## config.mk

```make
export PLATFORM = ihp-sg13g2
export DESIGN_NAME = loading_unit
export DESIGN_NICKNAME = d
export VERILOG_FILES = /design/src/rtl/loading_unit.sv
export SDC_FILE = /design/constraint.sdc
export NUM_CORES = 1
export LEC_CHECK = 0
export BUFFER_PORTS_ARGS = -buffer_cell sg13g2_buf_2
export CORE_MARGIN = 22
export CORE_UTILIZATION = 30
export CTS_CLUSTER_SIZE = 8
export DETAILED_ROUTE_END_ITERATION = 12
export HOLD_SLACK_MARGIN = 0.03
export SLEW_MARGIN = 20
export SYNTH_ARGS = -nofsm -noshare
export SYNTH_HDL_FRONTEND = slang
export SYNTH_SLANG_ARGS = --single-unit
```

## constraint.sdc

```tcl
create_clock -name clk_i -period 4.6 [get_ports clk_i]
set_input_delay 0.92 -clock clk_i [delete_from_list [all_inputs] [get_ports clk_i]]
set_output_delay 0.92 -clock clk_i [all_outputs]
set_load 0.03 [all_outputs]
```

## src/rtl/loading_unit.sv

```systemverilog
// loading_unit: parses framed program-load commands arriving on the UART RX
// byte stream, assembles little-endian 32-bit words and writes them into
// instruction memory. The core is held (busy_o) while a frame is in progress.
// Frame: SYNC, LEN_LO, LEN_HI, LEN*4 payload bytes, CHK (XOR of all but SYNC).
module loading_unit #(
  parameter logic [7:0]  SYNC_BYTE      = 8'hC0,
  parameter int unsigned MAX_WORDS      = 1024,
  parameter logic [31:0] BASE_ADDR      = 32'h0000_0000,
  parameter int unsigned TIMEOUT_CYCLES = 100000
) (
  input  logic        clk_i,
  input  logic        rst_i,
  input  logic [7:0]  rx_data_i,
  input  logic        rx_valid_i,
  output logic        imem_we_o,
  output logic [31:0] imem_addr_o,
  output logic [31:0] imem_wdata_o,
  output logic        busy_o,
  output logic        load_done_o,
  output logic        load_error_o,
  output logic [1:0]  error_code_o,
  output logic [15:0] words_written_o
);

  typedef enum logic [2:0] {
    S_IDLE, S_LEN_LO, S_LEN_HI, S_DATA, S_CHECK, S_DONE, S_ERROR
  } state_t;

  typedef enum logic [1:0] {
    ERR_NONE     = 2'd0,
    ERR_CHECKSUM = 2'd1,
    ERR_LENGTH   = 2'd2,
    ERR_TIMEOUT  = 2'd3
  } err_t;

  state_t      state, state_nxt;
  err_t        err_nxt;

  logic [15:0] length;
  logic [7:0]  checksum;
  logic [1:0]  byte_idx;
  logic [23:0] word_lo;     // bytes 0..2 of the word being assembled
  logic [31:0] tmo_cnt;     // cycles since the last byte inside a frame

  logic        sync_seen;
  logic        active;
  logic        timeout_hit;
  logic [15:0] len_full;
  logic        len_too_big;
  logic        last_word;

  assign sync_seen   = rx_valid_i && (rx_data_i == SYNC_BYTE);
  // The idle-gap watchdog only runs while waiting for frame bytes.
  assign active      = (state == S_LEN_LO) || (state == S_LEN_HI) ||
                       (state == S_DATA)   || (state == S_CHECK);
  // A byte arriving in the timeout cycle wins: it is consumed instead.
  assign timeout_hit = active && !rx_valid_i &&
                       (tmo_cnt == 32'(TIMEOUT_CYCLES - 1));
  assign len_full    = {rx_data_i, length[7:0]};
  assign len_too_big = 32'(len_full) > MAX_WORDS;
  assign last_word   = (words_written_o + 16'd1) == length;

  // State register.
  always_ff @(posedge clk_i) begin
    // NOTE: sequential state is always updated with non-blocking assignments
    // so every flop samples pre-edge values regardless of block ordering.
    if (rst_i) state <= S_IDLE;
    else       state <= state_nxt;
  end

  // Next-state logic, including the error cause for entries into S_ERROR.
  always_comb begin
    // NOTE: defaults first so no path through the case leaves a signal
    // unassigned, which would otherwise infer a latch.
    state_nxt = state;
    err_nxt   = ERR_NONE;
    case (state)
      S_IDLE:   if (sync_seen) state_nxt = S_LEN_LO;
      S_LEN_LO: if (rx_valid_i) state_nxt = S_LEN_HI;
      S_LEN_HI: if (rx_valid_i) begin
        if (len_too_big) begin
          state_nxt = S_ERROR;
          err_nxt   = ERR_LENGTH;
        end else if (len_full == 16'd0) begin
          state_nxt = S_CHECK;
        end else begin
          state_nxt = S_DATA;
        end
      end
      S_DATA:   if (rx_valid_i && (byte_idx == 2'd3) && last_word) state_nxt = S_CHECK;
      S_CHECK:  if (rx_valid_i) begin
        if (rx_data_i == checksum) begin
          state_nxt = S_DONE;
        end else begin
          state_nxt = S_ERROR;
          err_nxt   = ERR_CHECKSUM;
        end
      end
      // Both terminal states last one cycle; bytes arriving meanwhile are dropped.
      S_DONE, S_ERROR: state_nxt = S_IDLE;
      default:         state_nxt = S_IDLE;
    endcase
    if (timeout_hit) begin
      state_nxt = S_ERROR;
      err_nxt   = ERR_TIMEOUT;
    end
  end

  // Status outputs decoded from the state.
  always_comb begin
    busy_o       = (state != S_IDLE);
    load_done_o  = (state == S_DONE);
    load_error_o = (state == S_ERROR);
  end

  // Datapath: length/checksum capture, word assembly, memory writes, watchdog.
  always_ff @(posedge clk_i) begin
    if (rst_i) begin
      imem_we_o       <= 1'b0;
      imem_addr_o     <= '0;
      imem_wdata_o    <= '0;
      error_code_o    <= '0;
      words_written_o <= '0;
      length          <= '0;
      checksum        <= '0;
      byte_idx        <= '0;
      word_lo         <= '0;
      tmo_cnt         <= '0;
    end else begin
      imem_we_o <= 1'b0;

      if (!active || rx_valid_i) tmo_cnt <= '0;
      else                       tmo_cnt <= tmo_cnt + 32'd1;

      case (state)
        S_IDLE: if (sync_seen) begin
          error_code_o    <= ERR_NONE;
          words_written_o <= '0;
          checksum        <= '0;
          byte_idx        <= '0;
        end
        S_LEN_LO: if (rx_valid_i) begin
          length[7:0] <= rx_data_i;
          checksum    <= checksum ^ rx_data_i;
        end
        S_LEN_HI: if (rx_valid_i) begin
          length[15:8] <= rx_data_i;
          checksum     <= checksum ^ rx_data_i;
          byte_idx     <= '0;
        end
        S_DATA: if (rx_valid_i) begin
          checksum <= checksum ^ rx_data_i;
          byte_idx <= byte_idx + 2'd1;
          case (byte_idx)
            2'd0: word_lo[7:0]   <= rx_data_i;
            2'd1: word_lo[15:8]  <= rx_data_i;
            2'd2: word_lo[23:16] <= rx_data_i;
            default: begin
              imem_we_o       <= 1'b1;
              imem_wdata_o    <= {rx_data_i, word_lo};
              imem_addr_o     <= BASE_ADDR + {14'd0, words_written_o, 2'b00};
              words_written_o <= words_written_o + 16'd1;
            end
          endcase
        end
        default: ;
      endcase

      if (state_nxt == S_ERROR) error_code_o <= err_nxt;
    end
  end

endmodule

```

# Word-level counts from Yosys, hierarchy flattened

Cells that the tools add are included.

Bits of input ports: 11
Register bits: 152

Equality and inequality tests: 19
Bitwise logic cells: 4
Muxes and demuxes: 30
Add/sub/neg operators: 3
Reduce and logical (&&, ||, !) cells: 34
Magnitude comparators: 1

Operator list:

| kind                                                                               | number |
|---|---|
| 16-bit two-way mux                                                                 | 3 |
| 32-bit by 1-bit adder with 32-bit output (second input constant)                   | 1 |
| 32-bit by 17-bit equality test with 1-bit output (second input constant)           | 1 |
| 16-bit one-hot mux with 2 select lines                                             | 1 |
| 3-bit two-way mux                                                                  | 8 |
| 2-bit two-way mux                                                                  | 9 |
| 16-bit by 1-bit adder with 16-bit output (second input constant)                   | 1 |
| 16-bit equality test                                                               | 1 |
| 16-bit by 11-bit greater-than comparator with 1-bit output (second input constant) | 1 |
| 16-bit logical NOT                                                                 | 1 |
| 8-bit two-way mux                                                                  | 2 |
| 8-bit one-hot mux with 2 select lines                                              | 1 |
| 3-bit one-hot mux with 5 select lines                                              | 1 |
| 3-bit AND reduction                                                                | 5 |
| 3-bit equality test (second input constant)                                        | 4 |
| 3-bit OR reduction                                                                 | 3 |
| 8-bit equality test                                                                | 1 |
| 8-bit equality test (second input constant)                                        | 1 |
| 2-bit inequality test (second input constant)                                      | 4 |
| 4-bit AND reduction                                                                | 2 |
| 2-bit nonzero test                                                                 | 4 |
| 8-bit XOR                                                                          | 1 |
| 3-bit by 2-bit equality test with 1-bit output (second input constant)             | 2 |
| 2-bit one-hot mux with 3 select lines                                              | 1 |
| other kinds (16)                                                                   | 32 |

# Logic depth before layout (Yosys ltp)

Gate-level depths: netlist of run 1.

Depth after elaboration: 10
Mapped depth: 11

# Worst setup path before layout of run 1

OpenSTA, ideal clock, no wires.

Kind: input port to flip-flop
Start: input rx_data_i[3]
End: register word_lo[10]
Cell stages on the path: 10
Data arrival time: 2023 ps
Setup time: 124 ps
Slack: 2453 ps
Buffers on the path: 3
Path through: buf_2 or3_1 nor3_1 nand4_1 buf_2 and2_1 or2_1 buf_4 mux2_1 nor2b_1

RTL lines:

| what                 | line | RTL |
|---|---|---|
| from (decl)          | 13   | `input logic [7:0] rx_data_i,` |
| to (signal assigned) | 156  | `2'd1: word_lo[15:8] <= rx_data_i;` |
| to (decl)            | 42   | `logic [23:0] word_lo;` |

# Worst setup path in the final report of run 1

Start: input rx_valid_i
End: register imem_addr_o[5]

Word-level cells in the longest chain between the ends: 1

Ends and longest elaborated chain:

| what                          | line | RTL |
|---|---|---|
| from (decl)                   | 14   | `input logic rx_valid_i,` |
| 3-bit AND reduction (no line) | -    |  |
| to (signal assigned)          | 161  | `imem_addr_o <= BASE_ADDR + {14'd0, words_written_o, 2'b00};` |
| to (decl)                     | 16   | `output logic [31:0] imem_addr_o,` |

Every way passes these cells.
A chain may end at the register's enable or synchronous reset.

==> summary.md, run 1 <==
| Metric | Value |
|---|---|
| First-pass DRT Iterations | `4` |
| Combinational share of power | `1.7%` |
| Total grt overflow | `0` |
| Initial antenna violation count | `0` |
| Diode insertion count for antenna repair | `0` |
| Critical path buffer and inverter count | `6` |
| Final Hold Vio Count | `0` |
| FILL cells | `3107` |
| Static leakage | `1.98 uW` |
| Internal reg-to-reg setup slack | `2.37 ns` |
| Vertical die dimension | `264 um` |
| Hpwl dp | `21900 um` |
| Final net count | `1187` |
| Critical path startpoint category | `input port` |
| Startpoint of the most critical setup path | `rx_valid_i` |
| Proportion of synthesized area in mux cells | `2.37%` |
| Pin count of the biggest net entering global routing | `17` |
| Highest-delay cell along the critical path | `nor2_1` |
| Largest area contributor in the netlist | `dfrbpq_1` |
| Pwr Density | `189 nW/um^2` |
| Fraction of power consumed by sequential logic | `53.6%` |
| Setup crit end kind | `flip-flop` |
| Share of total power in the clock network | `44.7%` |
| Compound-gate portion of the synthesized area | `10.4%` |
| Peak supply drop | `9.90 mV` |
| Synth warnings | `1` |
| Max_cap viols | `0` |
| Synthesized area | `14600 um^2` |
| Cell-internal power | `2840 uW` |
| Failing checks | `fanout limit` |
| Synthesized instance count | `904` |
| Cell with the most instances after synthesis | `nand2_1` |
| Layout Skew | `0.00425 ns` |
| CTS tree | `done` |
| Count of state elements after synthesis | `152` |
| Worst Path Class, Setup | `input port to flip-flop` |
| Number of ports placed on the die boundary | `97` |
| Inserted tap cell count | `0` |
| Post-synthesis sequential area ratio | `51.1%` |
| Full die area | `69900 um^2` |
| Placed instance count | `1125` |
| Total routing resource utilization after global routing | `5.44%` |
| Main synth FF type | `dfrbpq_1` |
| Worst stage delay on the critical path | `0.23 ns` |
| Source of the worst register-to-register timing path | `state[1]$_SDFF_PP0_` |
| Number of sinks driven by the clock tree | `152` |
| Time the worst path needs with I/O delays and setup | `2.26 ns` |
| Total number of vias | `6449` |
| Clock-pin slew of the registers on the worst-case setup and hold paths | `0.03 ns` |
| Mean Syn Cell Area | `16.1 um^2` |
| Final WS setup | `2.34 ns` |
| Residual DRC count | `0` |
| Insertion delay of the later-clocked pin in the worst-skew pair | `0.37 ns` |
| Number of routed nets with antenna violations | `0` |
| Number of max-fanout violations in the final report | `1` |
| Number of design-rule violations left by the first detailed-router iteration | `275` |
| Share of the synthesized area in the top cell type | `51.1%` |
| Outcome | `complete, but fails checks` |
| Placement row count | `58` |
| Post-route non-filler standard cell count | `1182` |
| Slew Viols, Final | `0` |
| Via count of the first global-routing pass | `6646` |
| Register-to-Register Path Depth | `10` |
| Largest cells by area after synthesis | `dfrbpq_1 51%, nand2_1 7.8%, a21oi_1 6.5%` |
| Fraction of final layout cells sized beyond drive strength 1 | `11.8%` |
| Area share of xor/xnor cells in the synthesized design | `5.08%` |
| Post-synthesis share of cell area spent on and, or, nand and nor gates | `24.1%` |
| Setup repair after global routing missed its margin | `false` |
| Post-cts resize count | `0` |
| Main combinational cell family by area after synthesis | `simple AND/OR/NAND/NOR gates` |
| Starting density of the core | `30.2%` |
| Sw Ratio | `15.1%` |
| Relative max-transition margin | `78.9%` |
| Worst path cell trace | `buf_2 -> nand3_1 -> nor2_1 -> buf_1 -> buf_1 -> buf_1 -> buf_1 -> buf_1 -> nand2_1 -> a21oi_1` |
| Max Buffers Root-to-Sink | `3` |
| Die Width | `264 um` |
| Total clock buffers created by CTS | `49` |
| Most common library cells after synthesis | `157 x nand2_1, 152 x dfrbpq_1, 105 x a21oi_1` |
| Family with the most delay on the worst path | `buffers and inverters` |
| Area of the core | `48200 um^2` |
| Tot Pwr | `3340 uW` |
| H-tree lvl count | `5` |
| Class of the tightest hold or removal check | `flip-flop to flip-flop` |
| Global placer's final weighted congestion | `0.492` |
| TNS Setup | `0 ns` |
| Wire length of the first global-routing pass | `44200 um` |
| Data required, critical path | `4.85 ns` |
| Hold_buf cts | `0` |
| Number of setup buffers added after CTS | `0` |
| Achievable frequency | `443 MHz` |
| Post-route worst hold slack | `0.294 ns` |
| Cell repeated most along the worst path | `buf_1` |
| Switching power total | `504 uW` |
| Fraction of the cycle the final worst path needs | `49.1%` |
| Worst Max-Slew Pin Slew | `0.529 ns` |
| Count of different cell masters after synthesis | `36` |
| Depth of the critical timing path with buffers and inverters included | `10` |
| Per-cell via count in the routed design | `5.46` |
| Worst-path fanout max | `8` |
| Synth-to-Final Area Change | `21.4%` |
| Avg WL per Cell | `24.1 um` |
| CP arrival | `2.50 ns` |
| Critical hold path startpoint | `imem_addr_o[6]$_SDFFE_PP0P_` |
| Setup violators final | `0` |
| Worst hold path cell count | `2` |
| Minimum setup slack after placement | `1.93 ns` |
| Final wirelength | `28500 um` |
| Port Buf Inserts | `80` |
| Clock root cell | `buf_8` |
==> worst paths after layout <==
| kind | endpoint |
|---|---|
| worst max-delay path | imem_addr_o[5]$_SDFFE_PP0P_ |
| worst min-delay path | imem_addr_o[6]$_SDFFE_PP0P_ |
| worst max register to register | imem_addr_o[5]$_SDFFE_PP0P_ |
| worst min register to register | imem_addr_o[6]$_SDFFE_PP0P_ |
==> power groups by stage <==
stage / registers, uW / clock network [uW] / logic [uW]
floorplan: 1810 / 0 / 42.9
global placement: 1810 / 0 / 55.2
detailed placement: 1810 / 0 / 55.5
CTS: 1790 / 1520 / 55.7
global route: 1790 / 1580 / 65.8
finish: 1790 / 1490 / 57.7
==> logic make-up after synthesis <==
family          after synthesis
simple gates                403
compound gates              162
flops                       152
buf+inv                     115
xor+xnor                     51
mux                          19
other cells                   2
==> flip-flops by register name, summed over array words and instances (netlist names) <==
signal / count
byte_idx: 2
checksum: 8
error_code_o: 2
imem_addr_o: 16
imem_wdata_o: 32
imem_we_o: 1
length: 16
state: 3
tmo_cnt: 32
word_lo: 24
words_written_o: 16
==> placed cells by master (no fill, tap or decap), types with 30 or more instances in the layout <==
master	netlist	routed
dfrbpq_1	152	152
buf_8	5	33
buf_1	66	74
nor2b_1	30	30
tiehi	1	152
o21ai_1	40	40
xor2_1	30	30
nand2_1	157	157
buf_2	24	80
nor2_1	67	67
a21oi_1	105	105
==> worst min-delay path: cells and delay by family, from the launching register on <==
family | cells | cell delay, ns
AOI/OAI and AO/OA | 1 | 0.05
DFF | 1 | 0.17
and+or+nand+nor | 1 | 0.03
==> layout make-up <==
cell class | count | area, um^2 | share of cell area, %
flip-flops and latches | 152 | 7450 | 42.1
multi-input cells | 635 | 6110 | 34.6
clock buffers | 49 | 1500 | 8.51
repair buffers | 154 | 1260 | 7.15
tie cells | 168 | 1220 | 6.90
inverters | 16 | 87.1 | 0.493
clock inverters | 8 | 43.5 | 0.246
==> layer usage <==
layer	wire length, um	track usage (%)	vias up	share of wire [%]
Metal5	11	0	-	0.039
Metal4	225	0	2	0.79
Metal3	12200	8.56	68	43
Metal2	16000	13.8	2876	56
Metal1	-	-	3503	-
==> metrics by stage <==
stage                     util (%)  cell area [um^2]
after global routing          36.7             17700
after floorplan                  -             15800
final                         36.7             17700
after CTS                     36.7             17700
after detailed placement      33.5             16100
after global placement        33.5             16100
Note: power is estimated with default switching activity, not from simulation.
==> inputs of run 2 (changes only) <==
--- a/config.mk
+++ b/config.mk
@@ -5,6 +5,7 @@
 export SDC_FILE = /design/constraint.sdc
 export NUM_CORES = 1
 export LEC_CHECK = 0
+export ABC_AREA = 1
 export BUFFER_PORTS_ARGS = -buffer_cell sg13g2_buf_2
 export CORE_MARGIN = 22
 export CORE_UTILIZATION = 30
==> constraint.sdc (replaced) <==
create_clock -name clk_i -period 1.9 [get_ports clk_i]
set_input_delay 0.38 -clock clk_i [delete_from_list [all_inputs] [get_ports clk_i]]
set_output_delay 0.38 -clock clk_i [all_outputs]
set_load 0.03 [all_outputs]
==> run 2 against run 1 <==
  * The flow finishes with violations (fanout limit, setup timing)
  * Clock power grew 140%
  * Synthesized cell count down 2.4%
  * Routed wire length decreased by 0.17%
  * Critical path depth rose by 6
  * Count of clock-buffer cells in the layout increased by 1
  * Critical path type is now flip-flop to flip-flop
==> summary.md, run 2 <==
| Metric | Value |
|---|---|
| Global placer's final weighted congestion | `0.494 (+0.59%)` |
| Time the worst path needs with I/O delays and setup | `2.03 ns` |
| Hold_buf cts | `0 (unchanged)` |
| Placed instance count | `1180 (+4.9%)` |
| Final wirelength | `28400 um (-0.17%)` |
| Diode insertion count for antenna repair | `0 (unchanged)` |
| Placed cell areas | `15900 um^2 (-1.3%)` |
| Insertion delay of the later-clocked pin in the worst-skew pair | `0.38 ns (about the same)` |
| Wire length of the first global-routing pass | `43700 um (-1.2%)` |
| Total number of vias | `6639 (+2.9%)` |
| Placement row count | `56 (-3.4%)` |
| Largest cells by area after synthesis | `dfrbpq_1 55%, a21oi_1 7.5%, o21ai_1 6.1%` |
| Setup violators final | `5 (+5)` |
| Critical path startpoint category | `flip-flop` |
| Achievable frequency | `492 MHz` |
| Data required, critical path | `2.16 ns (-2.69 ns)` |
| Fraction of the cycle the final worst path needs | `107%` |
| Relative max-transition margin | `86.4% (+7.5 points)` |
| Area occupied by multi-input gates | `5060 um^2 (-17%)` |
| Final instance area | `17800 um^2 (+0.64%)` |
| CTS tree | `done` |
| Max_cap viols | `0 (unchanged)` |
| Pwr Density | `456 nW/um^2 (+140%)` |
| Total clock buffers created by CTS | `49 (unchanged)` |
| Metal3 capacity usage during global routing | `9.11% (+0.55 points)` |
| Mean Syn Cell Area | `15.4 um^2 (-4.4%)` |
| Count of different cell masters after synthesis | `29 (-19%)` |
| Total routing resource utilization after global routing | `5.71% (+0.26 points)` |
| Number of sinks driven by the clock tree | `152 (unchanged)` |
| Main synth FF type | `dfrbpq_1` |
| Initial antenna violation count | `0 (unchanged)` |
| First-pass DRT Iterations | `4 (unchanged)` |
| Setup repair after global routing missed its margin | `true` |
| Clock root cell | `buf_8` |
| Worst-path fanout max | `4 (-4)` |
| FILL cells | `2863 (-7.9%)` |
| Internal reg-to-reg setup slack | `-0.13 ns (-2.50 ns)` |
| Inserted tap cell count | `0 (unchanged)` |
| Number of routed nets with antenna violations | `0 (unchanged)` |
| Layout Skew | `0.00996 ns (+0.00571 ns)` |
| Vertical die dimension | `257 um (-2.8%)` |
| Setup crit end kind | `flip-flop` |
| Synthesized instance count | `882 (-2.4%)` |
| Avg WL per Cell | `22.6 um (-6.3%)` |
| Peak supply drop | `12.2 mV (+23%)` |
| End-of-flow core utilization | `39.5% (+2.8 points)` |
| Final WS setup | `-0.133 ns (-2.47 ns)` |
| Minimum setup slack after placement | `-0.179 ns (-2.11 ns)` |
| Post-route non-filler standard cell count | `1259 (+6.5%)` |
| Residual DRC count | `0 (unchanged)` |
| Worst hold path cell count | `2 (unchanged)` |
| Final net count | `1263 (+6.4%)` |
| Synth warnings | `1 (unchanged)` |
| Global-route Metal2 utilization | `14.0% (+0.25 points)` |
| Final Hold Vio Count | `0 (unchanged)` |
| Cell with the most instances after synthesis | `dfrbpq_1` |
| Class of the tightest hold or removal check | `input port to flip-flop` |
| Starting density of the core | `30.2% (-0.034 points)` |
| H-tree lvl count | `5 (unchanged)` |
| Worst Max-Slew Pin Slew | `0.341 ns (-0.188 ns)` |
| Post-synthesis sequential area ratio | `54.8% (+3.7 points)` |
| Worst-case hold path end point | `state[2]$_SDFF_PP0_` |
| Most common cell after layout, fill and taps aside | `tiehi` |
| Failing checks | `fanout limit, setup timing` |
| Leading registers by flop count | `imem_wdata_o (32), tmo_cnt (32), word_lo (24)` |
| CP arrival | `2.30 ns (-0.20 ns)` |
| Die Width | `257 um (-2.8%)` |
| Total grt overflow | `0 (unchanged)` |
| Post-route worst hold slack | `0.222 ns (-0.0714 ns)` |
| Full die area | `65900 um^2 (-5.6%)` |
| Synthesized area | `13600 um^2 (-6.7%)` |
| Largest area contributor in the netlist | `dfrbpq_1` |
| Most used cells in the layout excluding fill and tap cells | `152 x tiehi, 146 x dfrbpq_1, 128 x buf_1` |
| Synth-to-Final Area Change | `30.9%` |
| Fraction of final layout cells sized beyond drive strength 1 | `15.6% (+3.8 points)` |
| Source of the worst register-to-register timing path | `words_written_o[1]$_SDFFE_PP0P_` |
| Number of design-rule violations left by the first detailed-router iteration | `279 (+1.5%)` |
| Outcome | `complete, but fails checks` |
| Max Buffers Root-to-Sink | `3 (unchanged)` |
| Count of state elements after synthesis | `152 (unchanged)` |
| Slew Viols, Final | `0 (unchanged)` |
| Flip-flop and latch area | `7460 um^2 (+0.15%)` |
| Number of ports placed on the die boundary | `97 (unchanged)` |
| Number of max-fanout violations in the final report | `1 (unchanged)` |
| Hpwl dp | `22000 um (+0.68%)` |
| End of the worst register-to-register path | `error_code_o[1]$_SDFFE_PP0P_` |
| Per-cell via count in the routed design | `5.27 (-3.3%)` |
| Share of the synthesized area in the top cell type | `54.8% (+3.7 points)` |
| Startpoint of the most critical setup path | `words_written_o[1]$_SDFFE_PP0P_` |
| Most Crowded Layer GR | `Metal2` |
| Via count of the first global-routing pass | `6773 (+1.9%)` |
| Area of the core | `45000 um^2 (-6.6%)` |
| Register-to-Register Path Depth | `16 (+6)` |
| Port Buf Inserts | `80 (unchanged)` |
| Static leakage | `1.78 uW (-9.9%)` |
| Most common library cells after synthesis | `152 x dfrbpq_1, 121 x inv_1, 112 x a21oi_1` |
| Pin count of the biggest net entering global routing | `17 (unchanged)` |
| Clock-pin slew of the registers on the worst-case setup and hold paths | `0.03 ns (about the same)` |
| Metal4 global-route usage | `0.253% (+0.25 points)` |
| Worst Path Class, Setup | `flip-flop to flip-flop` |
| Critical hold path startpoint | `rst_i` |
-- run 2: changes by cell type after synthesis, moves of 24 or more --
cell and delta:
o21ai_1 +52, nor3_1 +24, buf_2 -24, inv_1 +105, nor2b_1 -28, nand2_1 -67
-- run 2: critical path: stages, from the launching register on --
cell and delay, ns:
dfrbpq_2 0.19, nand2_2 0.06, nor3_2 0.11, nand4_1 0.10
buf_2 0.11, nor3_2 0.13, nand4_1 0.17, nor3_2 0.17
buf_1 0.11, xnor2_1 0.11, xor2_1 0.16, nand4_1 0.14
nand2_1 0.08, nand2_2 0.09, nand2_2 0.05, nand2_1 0.05
nor2b_2 0.08
-- run 2: metal layers --
layer	wire (um)	vias to the layer above
Metal3	12400	121
Metal1	-	3615
Metal2	15100	2903
Metal5	0	-
Metal4	842	0
-- run 2: how the worst max path moves through the flow --
stage	to	slack, ns	cells after the start
after global routing	error_code_o[0]$_SDFFE_PP0P_	-0.27	16
after global placement	error_code_o[0]$_SDFFE_PP0P_	-0.15	21
after floorplan	tmo_cnt[26]$_SDFF_PP0_	-0.05	17
final	error_code_o[1]$_SDFFE_PP0P_	-0.13	16
after detailed placement	error_code_o[1]$_SDFFE_PP0P_	-0.18	21
after CTS	error_code_o[1]$_SDFFE_PP0P_	-0.04	18
-- run 2: cells by family after synthesis --
| logic type | share of synthesized area (%) |
|---|---|
| AND/OR/NAND/NOR | 18.3 |
| flip-flops | 54.8 |
| buffers and inverters | 8.83 |
| XOR/XNOR | 2.78 |
| AO/OA/AOI/OAI | 15.2 |
| other | 0.107 |
-- run 2: cell type report --
cell class	count	area share, %
multi-input cells	537	28.5
repair buffers	222	10.3
clock inverters	8	0.245
flip-flops and latches	152	41.9
tie cells	168	6.86
inverters	122	3.76
clock buffers	50	8.50
-- run 2: through the flow --
step / power (uW) / setup TNS (ns)
4_1_cts: 8140 / -0.0947
5_1_grt: 8320 / -2.50
6_report: 8110 / -0.310
2_1_floorplan: 4480 / -0.117
3_5_place_dp: 4520 / -0.345
3_3_place_gp: 4520 / -0.300
-- run 2: where the power goes --
part | internal, uW | switching (uW)
combinational | 25.1 | 126
clock | 2510 | 1110
sequential | 4340 | 0.294
total | 6870 | 1240
-- run 2: repair_timing --
| item | 4_1_cts | 5_1_grt |
|---|---|---|
| gates resized for setup | 6 | 29 |
| endpoints found under the hold margin | 0 | 0 |
| setup buffers | 7 | 19 |
| pin swaps | 7 | 22 |
| endpoints found under the setup margin | 2 | 17 |
==> inputs of run 3 (changes only) <==
--- a/config.mk
+++ b/config.mk
@@ -7,12 +7,11 @@
 export LEC_CHECK = 0
 export ABC_AREA = 1
 export BUFFER_PORTS_ARGS = -buffer_cell sg13g2_buf_2
-export CORE_MARGIN = 22
+export CORE_MARGIN = 20
 export CORE_UTILIZATION = 30
 export CTS_CLUSTER_SIZE = 8
 export DETAILED_ROUTE_END_ITERATION = 12
 export HOLD_SLACK_MARGIN = 0.03
-export SLEW_MARGIN = 20
 export SYNTH_ARGS = -nofsm -noshare
 export SYNTH_HDL_FRONTEND = slang
 export SYNTH_SLANG_ARGS = --single-unit
==> constraint.sdc (replaced) <==
create_clock -name clk_i -period 2.6 [get_ports clk_i]
set_input_delay 0.52 -clock clk_i [delete_from_list [all_inputs] [get_ports clk_i]]
set_output_delay 0.52 -clock clk_i [all_outputs]
set_load 0.03 [all_outputs]
==> run 3 against run 2 <==
  * The flow finishes with violations (fanout limit)
  * Maximum frequency is 13% lower
  * Count of clock-buffer cells in the layout shrank 1
  * Sequential share of layout area grew 1.9 points
  * Die area shrank 3.1%
  * Clock power is 27% lower
==> summary.md, run 3 (synthesis results as in run 2) <==
| Metric | Value |
|---|---|
| Metal3 capacity usage during global routing | `9.10% (-0.011 points)` |
| Flip-flop and latch area | `7450 um^2 (-0.15%)` |
| CP arrival | `2.59 ns (+0.29 ns)` |
| Setup crit end kind | `flip-flop` |
| Via count of the first global-routing pass | `6454 (-4.7%)` |
| Hpwl dp | `21500 um (-2.3%)` |
| Post-route worst hold slack | `0.288 ns (+0.0658 ns)` |
| Post-cts resize count | `0 (-6)` |
| Number of routed nets with antenna violations | `0 (unchanged)` |
| Placed cell areas | `15400 um^2 (-3.2%)` |
| Die Width | `253 um (-1.6%)` |
| Global placer's final weighted congestion | `0.524 (+6.0%)` |
| Class of the tightest hold or removal check | `flip-flop to flip-flop` |
| Pwr Density | `349 nW/um^2 (-23%)` |
| Number of sinks driven by the clock tree | `152 (unchanged)` |
| Clock-pin slew of the registers on the worst-case setup and hold paths | `0.03 ns (about the same)` |
| Static leakage | `1.78 uW (-0.41%)` |
| Critical path startpoint category | `flip-flop` |
| Worst-path fanout max | `7 (+3)` |
| Relative max-transition margin | `74.3% (-12 points)` |
| Tot Pwr | `5930 uW (-27%)` |
| Initial antenna violation count | `0 (unchanged)` |
| FILL cells | `2784 (-2.8%)` |
| Most used cells in the layout excluding fill and tap cells | `152 x dfrbpq_1, 152 x tiehi, 129 x inv_1` |
| Slew Viols, Final | `0 (unchanged)` |
| Achievable frequency | `427 MHz (-13%)` |
| H-tree lvl count | `5 (unchanged)` |
| Inserted tap cell count | `0 (unchanged)` |
| Setup repair after global routing missed its margin | `false` |
| Total routing resource utilization after global routing | `5.82% (+0.11 points)` |
| Failing checks | `fanout limit` |
| Peak supply drop | `4.40 mV (-64%)` |
| Max Buffers Root-to-Sink | `3 (unchanged)` |
| Max_cap viols | `0 (unchanged)` |
| Hold_buf cts | `0 (unchanged)` |
| Final net count | `1179 (-6.7%)` |
| Port Buf Inserts | `80 (unchanged)` |
| Final instance area | `17000 um^2 (-4.5%)` |
| Time the worst path needs with I/O delays and setup | `2.34 ns (+0.310 ns)` |
| Worst Max-Slew Pin Slew | `0.645 ns (+0.304 ns)` |
| Most Crowded Layer GR | `Metal2` |
| Area occupied by multi-input gates | `4920 um^2 (-2.7%)` |
| Synth-to-Final Area Change | `25.0%` |
| Total number of vias | `6370 (-4.1%)` |
| Diode insertion count for antenna repair | `0 (unchanged)` |
| Area of the core | `44100 um^2 (-2.0%)` |
| Total grt overflow | `0 (unchanged)` |
| CTS tree | `done` |
| Fraction of the cycle the final worst path needs | `90.1% (-17 points)` |
| Starting density of the core | `30.8% (+0.62 points)` |
| Pin count of the biggest net entering global routing | `17 (unchanged)` |
| First-pass DRT Iterations | `4 (unchanged)` |
| Leading registers by flop count | `imem_wdata_o (32), tmo_cnt (32), word_lo (24)` |
| Worst Path Class, Setup | `flip-flop to flip-flop` |
| Minimum setup slack after placement | `0.229 ns (+0.409 ns)` |
| Number of setup buffers added after CTS | `0 (-7)` |
| Metal4 global-route usage | `0.0811% (-0.17 points)` |
| Per-cell via count in the routed design | `5.43 (+2.9%)` |
| Full die area | `63900 um^2 (-3.1%)` |
| Global-route Metal2 utilization | `14.7% (+0.67 points)` |
| Data required, critical path | `2.85 ns (+0.69 ns)` |
| Vertical die dimension | `253 um (-1.6%)` |
| Residual DRC count | `0 (unchanged)` |
| Wire length of the first global-routing pass | `43200 um (-1.1%)` |
| Number of design-rule violations left by the first detailed-router iteration | `314 (+13%)` |
| Final wirelength | `27900 um (-1.9%)` |
| Total clock buffers created by CTS | `49 (unchanged)` |
| Outcome | `complete, but fails checks` |
| Clock root cell | `buf_8` |
| TNS Setup | `0 ns (+0.310 ns)` |
| Number of max-fanout violations in the final report | `1 (unchanged)` |
| Avg WL per Cell | `23.7 um (+5.2%)` |
| Fraction of final layout cells sized beyond drive strength 1 | `13.3% (-2.3 points)` |
| Setup violators final | `0 (-5)` |
| Final Hold Vio Count | `0 (unchanged)` |
| Placement row count | `55 (-1.8%)` |
| Insertion delay of the later-clocked pin in the worst-skew pair | `0.37 ns (about the same)` |
| Final WS setup | `0.256 ns (+0.390 ns)` |
| Number of ports placed on the die boundary | `97 (unchanged)` |
| Layout Skew | `0.0103 ns (+0.000297 ns)` |
run 3: final timing paths:
check                                               endpoint  slack (ns)  cells after the start                       startpoint
worst max-delay path            error_code_o[1]$_SDFFE_PP0P_        0.26                     18  words_written_o[0]$_SDFFE_PP0P_
worst min-delay path                   tmo_cnt[0]$_SDFF_PP0_        0.29                      1            tmo_cnt[0]$_SDFF_PP0_
worst max register to register  error_code_o[1]$_SDFFE_PP0P_        0.26                     18  words_written_o[0]$_SDFFE_PP0P_
worst min register to register         tmo_cnt[0]$_SDFF_PP0_        0.29                      1            tmo_cnt[0]$_SDFF_PP0_
run 3: cell type report:
| class | instances | share of cell area (%) |
|---|---|---|
| inverters | 122 | 3.92 |
| repair buffers | 138 | 6.93 |
| clock inverters | 8 | 0.256 |
| multi-input cells | 537 | 29.0 |
| flip-flops and latches | 152 | 43.9 |
| clock buffers | 49 | 8.86 |
| tie cells | 168 | 7.18 |
run 3: report_power, final:
part | internal (uW) | total, uW | switching (uW)
Clock | 1830 | 2650 | 821
Combinational | 15.9 | 106 | 89.9
Sequential | 3170 | 3170 | 0.225
run 3: critical path, cell delays in order (launching register included):
cell	delay, ns
dfrbpq_1	0.27
nand2_1	0.13
nor3_1	0.17
nand4_1	0.14
buf_2	0.12
nor3_2	0.10
nand4_1	0.22
nor3_2	0.21
nand2_1	0.13
nand2_1	0.08
nand3_1	0.08
nand2_1	0.07
nand3_1	0.08
nand2_1	0.08
nand2_1	0.06
nand2_1	0.08
nand2_1	0.08
nand2_1	0.04
nor2b_1	0.09
run 3: through the flow:
stage | cells | util (%)
final | 1174 | 38.5
after global routing | 1174 | 38.5
after CTS | 1171 | 38.4
after detailed placement | 1114 | 34.9
after global placement | 1114 | 34.9
after floorplan | 1048 | -
run 3: routing by layer:
layer   routed length (um)  up-vias
Metal1                   -     3433
Metal2               14900     2813
Metal3               12100      124
Metal4                 842        0
Metal5                   0        -
